==> src/rtl/acorn_ct_tag_collector.sv <==
// ACORN-128 ciphertext/tag collector: XORs plaintext with keystream into
// a 128-bit ciphertext, captures the final keystream bits as the tag.
module acorn_ct_tag_collector #(
  parameter int IDX_W     = 12,
  parameter int CT_START  = 384,
  parameter int CT_LEN    = 128,
  parameter int TAG_START = 1408
) (
  input  logic             clk,
  input  logic             rst,
  input  logic             start,
  input  logic             step_valid,
  input  logic [IDX_W-1:0] step_idx,
  input  logic             ks_bit,
  input  logic             mbit_in,
  output logic [127:0]     ct_data,
  output logic [127:0]     tag_data,
  output logic             out_valid,
  input  logic             out_ready,
  output logic             busy,
  output logic             err_seq
);

  typedef enum logic [2:0] {
    S_IDLE,
    S_CT_WAIT,
    S_CT_COLLECT,
    S_TAG_WAIT,
    S_TAG_COLLECT,
    S_HOLD
  } state_t;

  localparam logic [IDX_W-1:0] LP_CT0  = IDX_W'(CT_START);
  localparam logic [IDX_W-1:0] LP_TAG0 = IDX_W'(TAG_START);
  localparam logic [7:0] LP_CT_LAST    = 8'(CT_LEN - 1);
  localparam logic [7:0] LP_TAG_LAST   = 8'd127;

  state_t             r_state;
  logic [127:0]       r_ct;
  logic [127:0]       r_tag;
  logic               r_valid;
  logic               r_busy;
  logic               r_err;
  logic [7:0]         r_cnt;

  logic [IDX_W-1:0]   w_base;
  logic [IDX_W-1:0]   w_exp;
  logic               w_hit;
  logic               w_ctb;

  // Index the current collect window expects next
  always_comb begin
    w_base = (r_state == S_TAG_COLLECT) ? LP_TAG0 : LP_CT0;
    w_exp  = w_base + IDX_W'(r_cnt);
    w_hit  = (step_idx == w_exp);
    w_ctb  = mbit_in ^ ks_bit;
  end

  always_ff @(posedge clk) begin
    if (!rst) begin
      r_state <= S_IDLE;
      r_ct    <= '0;
      r_tag   <= '0;
      r_valid <= 1'b0;
      r_busy  <= 1'b0;
      r_err   <= 1'b0;
      r_cnt   <= '0;
    end else if (start) begin
      r_state <= S_CT_WAIT;
      r_ct    <= '0;
      r_tag   <= '0;
      r_valid <= 1'b0;
      r_busy  <= 1'b1;
      r_err   <= 1'b0;
      r_cnt   <= '0;
    end else begin
      unique case (r_state)
        S_IDLE: ;
        S_CT_WAIT: begin
          if (step_valid) begin
            if (step_idx == LP_CT0) begin
              r_ct    <= {r_ct[126:0], w_ctb};
              r_cnt   <= 8'd1;
              r_state <= S_CT_COLLECT;
            end else if (step_idx > LP_CT0) begin
              r_err   <= 1'b1;
              r_busy  <= 1'b0;
              r_state <= S_IDLE;
            end
          end
        end
        S_CT_COLLECT: begin
          if (step_valid) begin
            if (w_hit) begin
              r_ct <= {r_ct[126:0], w_ctb};
              if (r_cnt == LP_CT_LAST) begin
                r_cnt   <= '0;
                r_state <= S_TAG_WAIT;
              end else begin
                r_cnt <= r_cnt + 8'd1;
              end
            end else begin
              r_err   <= 1'b1;
              r_busy  <= 1'b0;
              r_state <= S_IDLE;
            end
          end
        end
        S_TAG_WAIT: begin
          if (step_valid) begin
            if (step_idx == LP_TAG0) begin
              r_tag   <= {r_tag[126:0], ks_bit};
              r_cnt   <= 8'd1;
              r_state <= S_TAG_COLLECT;
            end else if (step_idx > LP_TAG0) begin
              r_err   <= 1'b1;
              r_busy  <= 1'b0;
              r_state <= S_IDLE;
            end
          end
        end
        S_TAG_COLLECT: begin
          if (step_valid) begin
            if (w_hit) begin
              r_tag <= {r_tag[126:0], ks_bit};
              if (r_cnt == LP_TAG_LAST) begin
                r_cnt   <= '0;
                r_valid <= 1'b1;
                r_state <= S_HOLD;
              end else begin
                r_cnt <= r_cnt + 8'd1;
              end
            end else begin
              r_err   <= 1'b1;
              r_busy  <= 1'b0;
              r_state <= S_IDLE;
            end
          end
        end
        S_HOLD: begin
          if (r_valid && out_ready) begin
            r_valid <= 1'b0;
            r_busy  <= 1'b0;
            r_state <= S_IDLE;
          end
        end
        default: r_state <= S_IDLE;
      endcase
    end
  end

  assign ct_data   = r_ct;
  assign tag_data  = r_tag;
  assign out_valid = r_valid;
  assign busy      = r_busy;
  assign err_seq   = r_err;

endmodule

==> config.mk <==
export PLATFORM = ihp-sg13g2
export DESIGN_NAME = acorn_ct_tag_collector
export DESIGN_NICKNAME = d
export VERILOG_FILES = /design/src/rtl/acorn_ct_tag_collector.sv
export SDC_FILE = /design/constraint.sdc
export NUM_CORES = 1
export LEC_CHECK = 0
export ABC_AREA = 1
export BUFFER_PORTS_ARGS = -buffer_cell sg13g2_buf_2
export CORE_MARGIN = 20
export CORE_UTILIZATION = 51
export CTS_BUF_LIST = sg13g2_buf_4 sg13g2_buf_8 sg13g2_buf_16
export CTS_CLUSTER_SIZE = 6
export DETAILED_ROUTE_END_ITERATION = 10
export PLACE_DENSITY = 0.82
export SLEW_MARGIN = 0
export SYNTH_ARGS = -nofsm -noshare
export SYNTH_HDL_FRONTEND = slang
export SYNTH_SLANG_ARGS = --single-unit
==> constraint.sdc <==
create_clock -name clk -period 1.25 [get_ports clk]
set_input_delay 0.0625 -clock clk [delete_from_list [all_inputs] [get_ports clk]]
set_output_delay 0.0625 -clock clk [all_outputs]
set_load 0.02 [all_outputs]
* After elaboration in Yosys (flattened, before gate mapping) *
Index checks and enable logic that the tools add are counted.

word-level totals
  logic and storage cells = 136
  flip-flop bits (word level) = 270
  input bits = 19
  output and inout bits = 259

cells by class
  add/subtract/negate cells = 2
  eq/ne operators = 46
  reduce and logical (&&, ||, !) cells = 17
  mux-type cells = 58
  bitwise logic cells = 3
  magnitude comparators = 2

operators with widths
  cell                                                                      count
  128-bit 2-to-1 mux                                                        8
  128-bit case mux with 2 select lines                                      2
  8-bit 2-to-1 mux                                                          7
  3-bit 2-to-1 mux                                                          13
  3-bit inequality test (second input constant)                             13
  2-bit inequality test (second input constant)                             15
  10-bit AND reduction                                                      3
  8-bit case mux with 3 select lines                                        1
  1-bit 2-to-1 mux                                                          22
  3-bit case mux with 6 select lines                                        1
  5-bit AND reduction                                                       3
  11-bit by 8-bit adder with 12-bit output                                  1
  12-bit by 11-bit equality test with 1-bit output (second input constant)  1
  12-bit equality test                                                      1
  12-bit by 9-bit equality test with 1-bit output (second input constant)   1
  12-bit by 11-bit > comparator with 1-bit output (second input constant)   1
  12-bit by 9-bit > comparator with 1-bit output (second input constant)    1
  4-bit inequality test (second input constant)                             3
  11-bit 2-to-1 mux                                                         1
  9-bit AND reduction                                                       1
  8-bit by 1-bit adder with 8-bit output (second input constant)            1
  8-bit by 7-bit equality test with 1-bit output (second input constant)    1
  7-bit AND reduction                                                       1
  3-bit by 2-bit equality test with 1-bit output (second input constant)    2
  other kinds (17)                                                          24

* Longest topological paths before layout *
Gate-level depths: netlist of the first run.

  depth after elaboration = 8
  gate-level depth with buffers = 16
  mapped depth without buffers = 12

* Worst setup path after synthesis of the first run *
No wires, ideal clock.

  path type = register to register
  start point = register r_state[0]
  end point = register r_tag[125], in the netlist tag_data[125]
  path slack = -0.127 ns
  period minus slack after synthesis = 1.377 ns
  library setup time = 0.131 ns
  arrival time = 1.247 ns
  cell stages (with the launch flop) = 12
  path buffers = 2
  data required time = 1.119 ns
  cells stage by stage = dfrbpq_1 -> inv_4 -> nor2_2 -> nand2_2 -> inv_2 -> nand4_1 -> a21oi_2 -> nand2_2 -> buf_16 -> buf_8 -> nor2_2 -> nor3_2

on the way
  cells in the longest elaborated chain, start to end = 6
  elaborated cells between the ends (all ways) = 12
  classes of those cells = add/sub: 1; eq/ne: 7; mux: 2; reduce/logical: 2

ends and longest elaborated chain
  item                                      RTL line  text
  start: declaration                        38        state_t r_state;
  start signal: assignment                  61        r_state <= S_IDLE;
  start signal: assignment                  69        r_state <= S_CT_WAIT;
  start signal: assignment                  84        r_state <= S_CT_COLLECT;
  3-bit equality test                       53, 77
  11-bit 2-to-1 mux                         53        w_base = (r_state == S_TAG_COLLECT) ? LP_TAG0 : LP_CT0;
  11-bit by 8-bit adder with 12-bit output  54        w_exp = w_base + IDX_W'(r_cnt);
  12-bit equality test                      55        w_hit = (step_idx == w_exp);
  2-bit inequality test (no line)           --
  5-bit AND reduction (no line)             --
  end signal: assignment                    112       r_tag <= {r_tag[126:0], ks_bit};
  end signal: assignment                    125       r_tag <= {r_tag[126:0], ks_bit};
  end: declaration                          40        logic [127:0] r_tag;

Several ways; a longest one is shown, not always the timed one.
A chain may end at the register's enable or synchronous reset.

* Worst setup path in the final report of the first run *
  start point = register r_cnt[7]
  end point = register r_ct[108], in the netlist ct_data[108]

on the way
  cells in the longest elaborated chain, start to end = 4

ends and longest elaborated chain
  item                                      RTL line  text
  start: declaration                        44        logic [7:0] r_cnt;
  start signal: assignment                  100       r_cnt <= r_cnt + 8'd1;
  start signal: assignment                  131       r_cnt <= r_cnt + 8'd1;
  11-bit by 8-bit adder with 12-bit output  54
  12-bit equality test                      55
  2-bit inequality test (no line)           --
  5-bit AND reduction (no line)             --
  end signal: assignment                    82        r_ct <= {r_ct[126:0], w_ctb};
  end signal: assignment                    95        r_ct <= {r_ct[126:0], w_ctb};
  end: declaration                          39        logic [127:0] r_ct;

No other way between the ends.

==> run_results.csv, run 1 <==
group,metric,value,unit
layout,area_delta_synth_final,41.49,%
synthesis,ys.flop_type,"dfrbpq_1",
sta,fmax,680.4,MHz
placement,io_buffers,277,
drt,drt_iter0_markers,670,
floorplanning,die_y,262.3,um
placement,post-dp-hpwl,39920,um
sta,max_slew_margin,0.8970,
power_and_ir_drop,p_per_area,607.0,nW/um^2
sta,slew_violations,0,
sta,drv_fanout,0,
power_and_ir_drop,ir_worst_vdd,0.01324,V
setup_path,cp.arrival,1.67,ns
status,violations,"setup timing",
synthesis,yosys_warnings,1,
grt,antenna_found_initial,0,
grt,grt_pass1_wl,81890,um
floorplanning,rows,58,
grt,grt_max_degree,9,
setup_path,end_kind,"flip-flop",
layout,drive_gt1_frac,0.4550,
floorplanning,floorplan.initialDensity,0.5184,
drt,drc,0,
power_and_ir_drop,leakagePower,1183,nW
drt,dr.pass1.iters,4,
setup_path,required,1.45,ns
clocking,cts.clk_slew.worst_paths,0.03,ns
sta,worst_pin_slew,0.2583,ns
setup_path,cp_common_cell,"nand2_2",
setup_path,path_class,"reg2reg",
setup_path,cp_top_family,"simple AND/OR/NAND/NOR gates",
setup_path,cp.buffers_inverters,4,
synthesis,yosys_register_bits,270,
grt,grtUsagemetal3,0.1467,
synthesis,synth_top_area_frac,0.5248,
synthesis,synth_commonest_cells,"317 x nor2_1, 270 x dfrbpq_1, 226 x nor2_2",
layout,fin_nets,2193,
sta,rsz0062_at_grt,"yes",
sta,setup_violations,268,
synthesis,yosysSeqAreaShare,0.5248,
sta,hold_viol,0,
setup_path,cp_max_fo,8,
job,max-cap-violations,0,
grt,use_metal4,0,
hold_path,holdCritPathClass,"in2reg",
drt,wl_per_cell,26.81,um
setup_path,max_stage_delay,0.20,ns
sta,setup_ws,-0.2198,ns
synthesis,ys_types,28,
setup_path,path_cells,"nand2_2 -> o21ai_1 -> nor2_1 -> nand2_1 -> nor2_2 -> nand3_1 -> nand2_2 -> nand2_2 -> buf_16 -> buf_8 -> buf_16 -> buf_8 -> nor2_1 -> nor2_2",
sta,period_share,1.176,
floorplanning,ios,278,
grt,globalRoutemetal2Util,0.2660,
drt,metal3WireLength,23450,um
placement,gp_congestion,0.5749,
drt,wl_metal2,32970,um
grt,track_usage,0.09994,
layout,antennaDiodeCount,0,
sta,tns,-37.83,ns
grt,grt-busiest-layer,"Metal2",
clocking,root_buffer,"buf_8",
clocking,clock_path_buffers,3,
floorplanning,die_area,68810,sq um
synthesis,synthTopCellsByArea,"dfrbpq_1 52%, nor2_2 9.8%, nor2_1 9.1%",
clocking,htreeDepth,3,
clocking,cts_sinks,270,
drt,wl_metal4,2021,um
sta,finalCriticalPeriod,1.470,ns
floorplanning,core,48620,sq um
drt,wl,58440,um
synthesis,netlist_instances,1430,
drt,vias,11570,
clocking,numCtsBuffers,54,
clocking,clock_latency,0.32,ns
setup_path,slowest_stage,"dfrbpq_2",
sta,skew,0.01209,ns
synthesis,synth_area,25210,sq um
grt,grt-ovfl-total,0,
setup_path,start_kind,"flip-flop",
floorplanning,n_tap_cell,0,
clocking,cts_tree,"done",
grt,grt_pass1_vias,11460,
drt,ant_nets,0,
power_and_ir_drop,finalPower,21.65,mW
synthesis,synth.most_common_cell,"nor2_1",
floorplanning,die-width,262.3,um
status,status,"finished with violations",
drt,post_drt_via_cell_ratio,5.308,
synthesis,synth_top_area_cell,"dfrbpq_1",
synthesis,syn_avg_cell_area,17.63,sq um
-- routing by layer --
metal,up-vias,part of all wire
Metal1,5941,-
Metal2,5284,0.56
Metal3,347,0.40
Metal4,0,0.035
Metal5,-,0
-- area by class of cell --
cell class,count,area [sq um]
tie,270,1960
inverter,27,196.0
fill,1900,12950
clock inverter,5,27.22
multi-input combinational,1041,10470
timing repair buffer,510,7376
sequential,270,13240
clock buffer,57,2390
-- path summary, 6_finish.rpt --
check        depth (start not counted)  slack, ns                  start                         to
max                                 14      -0.22  r_cnt[7]$_SDFFE_PP0P_  ct_data[108]$_SDFFE_PP0P_
min                                  4       0.05              out_ready     out_valid$_SDFFE_PP0P_
max reg2reg                         14      -0.22  r_cnt[7]$_SDFFE_PP0P_  ct_data[108]$_SDFFE_PP0P_
min reg2reg                          2       0.31      busy$_SDFFE_PN0P_          busy$_SDFFE_PN0P_
-- kinds of logic (layout without fill, tap and decap cells) --
logic type / after synthesis / count (layout) / synth area share
and+or+nand+nor: 1010 / 1010 / 0.3811
AOI/OAI and AO/OA: 28 / 28 / 0.01029
other: 1 / 270 / 0.0002879
DFF: 270 / 270 / 0.5248
buffers and inverters: 118 / 599 / 0.08185
xor gates and xnor gates: 3 / 3 / 0.001728
-- sequential cells by signal (all words and copies together) (netlist names) --
register   count
err_seq        1
r_cnt          8
out_valid      1
r_state        3
busy           1
tag_data     128
ct_data      128
-- placed cells by master (no fill, tap or decap), drive strengths merged --
cell	n
buf	564
nor2	543
tiehi	270
dfrbpq	270
nand2	171
nor3	139
nand2b	130
inv	32
a21oi	20
nand3	18
o21ai	8
nor2b	6
dlygate4sd3	3
nand4	2
xnor2	2
xor2	1
nand3b	1
-- power breakdown --
group,switching [mW],internal [mW],total [mW]
clock network,2.90,6.08,8.98
registers,0.0387,11.8,11.8
logic,0.523,0.328,0.852
-- worst min-delay path, delay by kind of cell --
| kind | cells | cell delay [ns] |
|---|---|---|
| buffers and inverters | 1 | 0.07 |
| AND/OR/NAND/NOR | 3 | 0.20 |
-- what timing repair did --
item,CTS,global route
cloned,0,0
hold buffers,3,0
gates resized for setup,148,185
pin swaps,25,35
hold endpoints to repair,3,0
setup endpoints to repair,268,270
setup buffers,19,9
-- per-stage QoR --
stage / worst slack [ns] / hold slack, ns / utilization / instance area [sq um] / cells
2_1_floorplan: -0.09512 / 0.1656 / - / 27320 / 1699
3_3_place_gp: -0.1357 / 0.2653 / 0.6207 / 30180 / 2090
3_5_place_dp: -0.3137 / 0.2685 / 0.6209 / 30190 / 2091
4_1_cts: -0.1392 / 0.03278 / 0.7023 / 34150 / 2174
5_1_grt: -0.3719 / 0.04225 / 0.7335 / 35660 / 2180
6_report: -0.2198 / 0.05366 / 0.7335 / 35660 / 2180
Power figures use the tool's default switching activity.
==> run 2, diff against run 1 <==
--- a/config.mk
+++ b/config.mk
@@ -7,7 +7,6 @@
 export LEC_CHECK = 0
 export ABC_AREA = 1
 export BUFFER_PORTS_ARGS = -buffer_cell sg13g2_buf_2
-export CORE_MARGIN = 20
 export CORE_UTILIZATION = 51
 export CTS_BUF_LIST = sg13g2_buf_4 sg13g2_buf_8 sg13g2_buf_16
 export CTS_CLUSTER_SIZE = 6
==> run 2 against run 1 <==
  * Clock power rose by 0.6%
  * Non-clock buffer count is 58 higher
  * Clock-buffer cell count stayed put
  * Sequential share of layout area down 1.4 points
  * Highest routed layer is now Metal5
  * Die area down 3.8%
  * Power increased by 0.46%
  * The flow still finishes with violations (setup timing)
  * Worst hold slack better by 0.032 ns
  * Largest power group unchanged
==> run_results.csv, run 2 (same netlist as run 1, synthesis figures left out) <==
group,metric,value,unit
setup_path,cp.arrival,1.69,ns
sta,slew_violations,0,
status,status,"finished with violations",
setup_path,cp_max_fo,7,
drt,post_drt_via_cell_ratio,5.414,
setup_path,worstRegToRegCells,16,
setup_path,max_stage_delay,0.19,ns
hold_path,min_from,"out_ready",
sta,worst_pin_slew,0.2339,ns
placement,post-dp-hpwl,39460,um
setup_path,r2r_slack,-0.23,ns
sta,fmax,674.1,MHz
floorplanning,rows,58,
layout,drive_gt1_frac,0.4736,
drt,vias,12120,
clocking,numCtsBuffers,54,
setup_path,end_kind,"flip-flop",
sta,rsz0062_at_grt,"yes",
clocking,clock_path_buffers,3,
hold_path,whs_endpoint,"out_valid$_SDFFE_PP0P_",
floorplanning,die_area,66210,sq um
sta,skew,0.01451,ns
layout,final_common_cell,"nor2_2",
placement,io_buffers,277,
power_and_ir_drop,ir_worst_vdd,0.009985,V
floorplanning,core,48620,sq um
sta,setup_ws,-0.2334,ns
drt,wl,62230,um
setup_path,slowest_stage,"dfrbpq_2",
layout,antennaDiodeCount,0,
sta,period_share,1.187,
power_and_ir_drop,finalPower,21.75,mW
sta,whs,0.08568,ns
grt,grt_pass1_wl,82930,um
clocking,clock_latency,0.32,ns
grt,grt_max_degree,9,
layout,final_cell_mix,"338 x nor2_2, 308 x buf_2, 270 x tiehi",
floorplanning,die_y,257.3,um
drt,ant_nets,0,
grt,track_usage,0.1049,
sta,tns,-41.15,ns
drt,wl_per_cell,27.80,um
clocking,cts_tree,"done",
sta,hold_viol,0,
hold_path,holdCritPathClass,"in2reg",
setup_path,required,1.45,ns
status,violations,"setup timing",
grt,antenna_found_initial,0,
clocking,root_buffer,"buf_8",
setup_path,r2r_start,"r_cnt[6]$_SDFFE_PP0P_",
setup_path,timing.rr.end,"ct_data[86]$_SDFFE_PP0P_",
placement,dpl.cell_count,2119,
placement,gp_congestion,0.5465,
power_and_ir_drop,p_per_area,587.0,nW/um^2
floorplanning,die-width,257.3,um
clocking,cts_sinks,270,
power_and_ir_drop,leakagePower,1137,nW
setup_path,start_kind,"flip-flop",
layout,fin_nets,2251,
hold_path,hold_depth,4,
clocking,htreeDepth,3,
sta,drv_fanout,0,
drt,dr.pass1.iters,4,
drt,drc,0,
floorplanning,floorplan.initialDensity,0.5184,
sta,max_slew_margin,0.9067,
layout,area_delta_synth_final,46.97,%
clocking,cts.clk_slew.worst_paths,0.02,ns
job,max-cap-violations,0,
grt,grt_pass1_vias,11770,
sta,finalCriticalPeriod,1.483,ns
drt,drt_iter0_markers,807,
setup_path,path_class,"reg2reg",
layout,stdcell_count,2238,
setup_path,path_cells,"inv_1 -> nor2_1 -> a21oi_1 -> nand3_1 -> nor2_2 -> nand3_1 -> nand2_2 -> nand2_2 -> buf_8 -> buf_8 -> buf_16 -> buf_16 -> buf_16 -> buf_2 -> nor2_2 -> nor2_2",
floorplanning,n_tap_cell,0,
grt,grt-ovfl-total,0,
sta,setup_violations,270,
floorplanning,ios,278,
==> run 2: cell types whose count changed in the layout (fill, tap and decap cells not counted), moves of 4 or more <==
cell     change
buf_16      +20
nor2_2      +28
a21oi_1      -7
a21oi_2      +7
nand2_1     -11
buf_2        +4
buf_1       +34
nor2_1      -28
nand2_2     +11
==> run 2: report_power, final <==
group          switching, mW  total, mW  internal, mW
logic                  0.544      0.902         0.357
registers             0.0377       11.8          11.8
clock network           2.95       9.03          6.08
==> run 2: cell type report <==
cell class	count	area, sq um
clock inverters	5	27.22
clock buffers	57	2390
multi-input cells	1041	10650
flip-flops and latches	270	13240
fillers	1749	11570
tie cells	270	1960
inverters	27	194.1
repair buffers	568	8584
==> run 2: worst max-delay path by stage <==
stage                     slack [ns]                         end                     from  cells after the start
after floorplan                 -0.1  tag_data[125]$_SDFFE_PP0P_  r_state[0]$_SDFFE_PN0P_                     11
after CTS                      -0.19   tag_data[81]$_SDFFE_PP0P_  r_state[0]$_SDFFE_PN0P_                     13
after global routing           -0.33    ct_data[86]$_SDFFE_PP0P_    r_cnt[1]$_SDFFE_PP0P_                     17
after detailed placement       -0.26   ct_data[103]$_SDFFE_PP0P_    r_cnt[7]$_SDFFE_PP0P_                     14
after global placement         -0.15    ct_data[88]$_SDFFE_PP0P_    r_cnt[7]$_SDFFE_PP0P_                     14
final                          -0.23    ct_data[86]$_SDFFE_PP0P_    r_cnt[6]$_SDFFE_PP0P_                     16
==> run 2: through the flow <==
stage / util / setup slack (ns) / area (sq um)
after detailed placement: 0.6248 / -0.2618 / 30380
after CTS: 0.7198 / -0.1933 / 35000
after global routing: 0.7619 / -0.3326 / 37040
after global placement: 0.6246 / -0.1451 / 30370
final: 0.7619 / -0.2334 / 37040
after floorplan: - / -0.09512 / 27320
==> run 2: routing by layer <==
layer | routed length (um) | vias up | part of all wire | GRT usage
Metal5 | 27 | - | 0.00043 | 0
Metal1 | - | 6033 | - | -
Metal2 | 35140 | 5629 | 0.56 | 0.2741
Metal3 | 23980 | 448 | 0.39 | 0.1566
Metal4 | 3072 | 6 | 0.049 | 0.0005235
==> run 2: worst max-delay path, delay by kind of cell (launching register included) <==
family                 cells  cell delay [ns]
and+or+nand+nor            8             0.56
buffers and inverters      7             0.53
DFF                        1             0.19
AOI/OAI and AO/OA          1             0.07
==> run 2: repair_timing <==
action	4_1_cts	5_1_grt
endpoints found under the setup margin	269	270
hold endpoints to repair	3	0
gates resized for setup	195	252
setup buffers	45	30
hold buffers	3	0
pin swaps	62	80
==> run 3, diff against run 2 <==
--- a/config.mk
+++ b/config.mk
@@ -7,6 +7,7 @@
 export LEC_CHECK = 0
 export ABC_AREA = 1
 export BUFFER_PORTS_ARGS = -buffer_cell sg13g2_buf_2
+export CORE_MARGIN = 35
 export CORE_UTILIZATION = 51
 export CTS_BUF_LIST = sg13g2_buf_4 sg13g2_buf_8 sg13g2_buf_16
 export CTS_CLUSTER_SIZE = 6
==> run 3 against run 2 <==
  * The run still ends with setup timing unresolved
  * First-iteration DRC count increased by 0.99%
  * Critical path type unchanged
  * Via count shrank 1.2%
  * Global-route usage shrank 1.7 points
  * Sequential share of layout area is 1.0 points higher
  * Flip-flop and latch count unchanged
  * Maximum frequency down 3.5%
  * Power is 0.16% lower
  * Utilization fell by 2.2 points
  * Design area down 2.7%
  * Register-to-register slack worse by 0.05 ns
  * Critical path depth decreased by 3
  * Clock skew fell by 0.0034 ns
==> run_results.csv, run 3 (same netlist as run 1, synthesis figures left out) <==
group,metric,value,unit
floorplanning,die-width,292.3,um
drt,dr.pass1.iters,4,
placement,dpl_worst_slack,-0.1826,ns
drt,drc,0,
layout,fin_util,0.7395,
status,status,"finished with violations",
power_and_ir_drop,ir_worst_vdd,0.01069,V
clocking,htreeDepth,3,
setup_path,r2r_slack,-0.29,ns
power_and_ir_drop,finalPower,21.71,mW
layout,final_cell_mix,"317 x buf_2, 305 x nor2_2, 270 x tiehi",
grt,track_usage,0.08739,
grt,grt_pass1_wl,86810,um
layout,final_area,36030,sq um
clocking,root_buffer,"buf_8",
clocking,cts_sinks,270,
sta,drv_fanout,0,
sta,setup_violations,270,
layout,fin_nets,2222,
drt,wl_per_cell,29.51,um
sta,finalCriticalPeriod,1.538,ns
floorplanning,ios,278,
layout,drive_gt1_frac,0.4620,
placement,gp_congestion,0.5770,
power_and_ir_drop,p_per_area,602.6,nW/um^2
sta,whs,0.02550,ns
status,violations,"setup timing",
setup_path,start_kind,"flip-flop",
clocking,cts.clk_slew.worst_paths,0.03,ns
sta,period_share,1.230,
floorplanning,core,48720,sq um
grt,grt-ovfl-total,0,
layout,area_delta_synth_final,42.95,%
power_and_ir_drop,leakagePower,1185,nW
layout,final_common_cell,"buf_2",
drt,metal3WireLength,26590,um
grt,grt_pass1_vias,11600,
clocking,clock_latency,0.32,ns
sta,slew_violations,0,
clocking,cts_tree,"done",
floorplanning,die_y,292.3,um
sta,worst_pin_slew,0.2577,ns
placement,io_buffers,277,
setup_path,r2r_start,"r_state[2]$_SDFFE_PP0P_",
job,max-cap-violations,0,
setup_path,cp.arrival,1.72,ns
setup_path,path_class,"reg2reg",
grt,antenna_found_initial,0,
setup_path,cp_max_fo,6,
sta,rsz0062_at_grt,"yes",
floorplanning,die_area,85450,sq um
sta,fmax,650.4,MHz
setup_path,worstSetupStartpoint,"r_state[2]$_SDFFE_PP0P_",
drt,ant_nets,0,
floorplanning,floorplan.initialDensity,0.5173,
drt,wl,65270,um
placement,post-dp-hpwl,44280,um
setup_path,timing.rr.end,"ct_data[77]$_SDFFE_PP0P_",
layout,fillers,1848,
drt,drt_iter0_markers,815,
layout,stdcell_count,2212,
sta,max_slew_margin,0.8972,
setup_path,endpoint,"ct_data[77]$_SDFFE_PP0P_",
drt,vias,11970,
hold_path,holdCritPathClass,"in2reg",
layout,antennaDiodeCount,0,
setup_path,end_kind,"flip-flop",
setup_path,required,1.43,ns
drt,wl_metal4,2806,um
drt,wl_metal2,35870,um
floorplanning,n_tap_cell,0,
clocking,numCtsBuffers,54,
placement,dpl.cell_count,2100,
clocking,clock_path_buffers,3,
floorplanning,rows,58,
sta,setup_ws,-0.2875,ns
placement,dpl_cell_area,30260,sq um
sta,tns,-53.36,ns
setup_path,worstRegToRegCells,13,
sta,hold_viol,0,
drt,post_drt_via_cell_ratio,5.410,
sta,skew,0.01113,ns
grt,grt_max_degree,9,
-- run 3: cell type report --
cell class	instances	area [sq um]	area share
clock buffer	57	2390	0.06632
clock inverter	8	43.55	0.001209
inverter	27	197.8	0.005489
multi-input combinational	1041	10530	0.2924
sequential	270	13240	0.3674
tie	270	1960	0.05439
timing repair buffer	539	7668	0.2128
-- run 3: routing by layer --
layer / track usage / part of all wire / vias to the layer above
Metal1: - / - / 5989
Metal2: 0.2233 / 0.55 / 5542
Metal3: 0.1335 / 0.41 / 432
Metal4: 0.001940 / 0.043 / 4
Metal5: 0 / 0.000046 / -
-- run 3: what timing repair did --
action | 4_1_cts | 5_1_grt
pin swaps | 54 | 73
hold buffers | 4 | 0
gates resized for setup | 195 | 165
setup buffers | 27 | 23
endpoints found under the hold margin | 4 | 0
endpoints found under the setup margin | 268 | 270
-- run 3: worst min path at each step --
stage / from / end / slack [ns] / cells past startpoint
2_1_floorplan: rst / busy$_SDFFE_PN0P_ / 0.17 / 2
3_3_place_gp: rst / busy$_SDFFE_PN0P_ / 0.24 / 3
3_5_place_dp: start / busy$_SDFFE_PN0P_ / 0.27 / 3
4_1_cts: mbit_in / ct_data[0]$_SDFFE_PP0P_ / 0.004 / 4
5_1_grt: mbit_in / ct_data[0]$_SDFFE_PP0P_ / 0.03 / 4
6_report: mbit_in / ct_data[0]$_SDFFE_PP0P_ / 0.03 / 4
-- run 3: worst max-delay path, cell delays in order, from the launching register on --
cell	delay, ns
dfrbpq_2	0.20
inv_2	0.04
nor3_2	0.12
xnor2_1	0.12
nor2_2	0.10
nand3_1	0.12
nand2_2	0.07
nand2_2	0.12
buf_8	0.13
buf_16	0.09
buf_8	0.08
nand2b_1	0.05
nand2_1	0.09
nor2_1	0.08
-- run 3: report_power, final --
part / switching (mW) / internal, mW
Clock: 2.88 / 6.09
Sequential: 0.0364 / 11.8
Combinational: 0.559 / 0.364
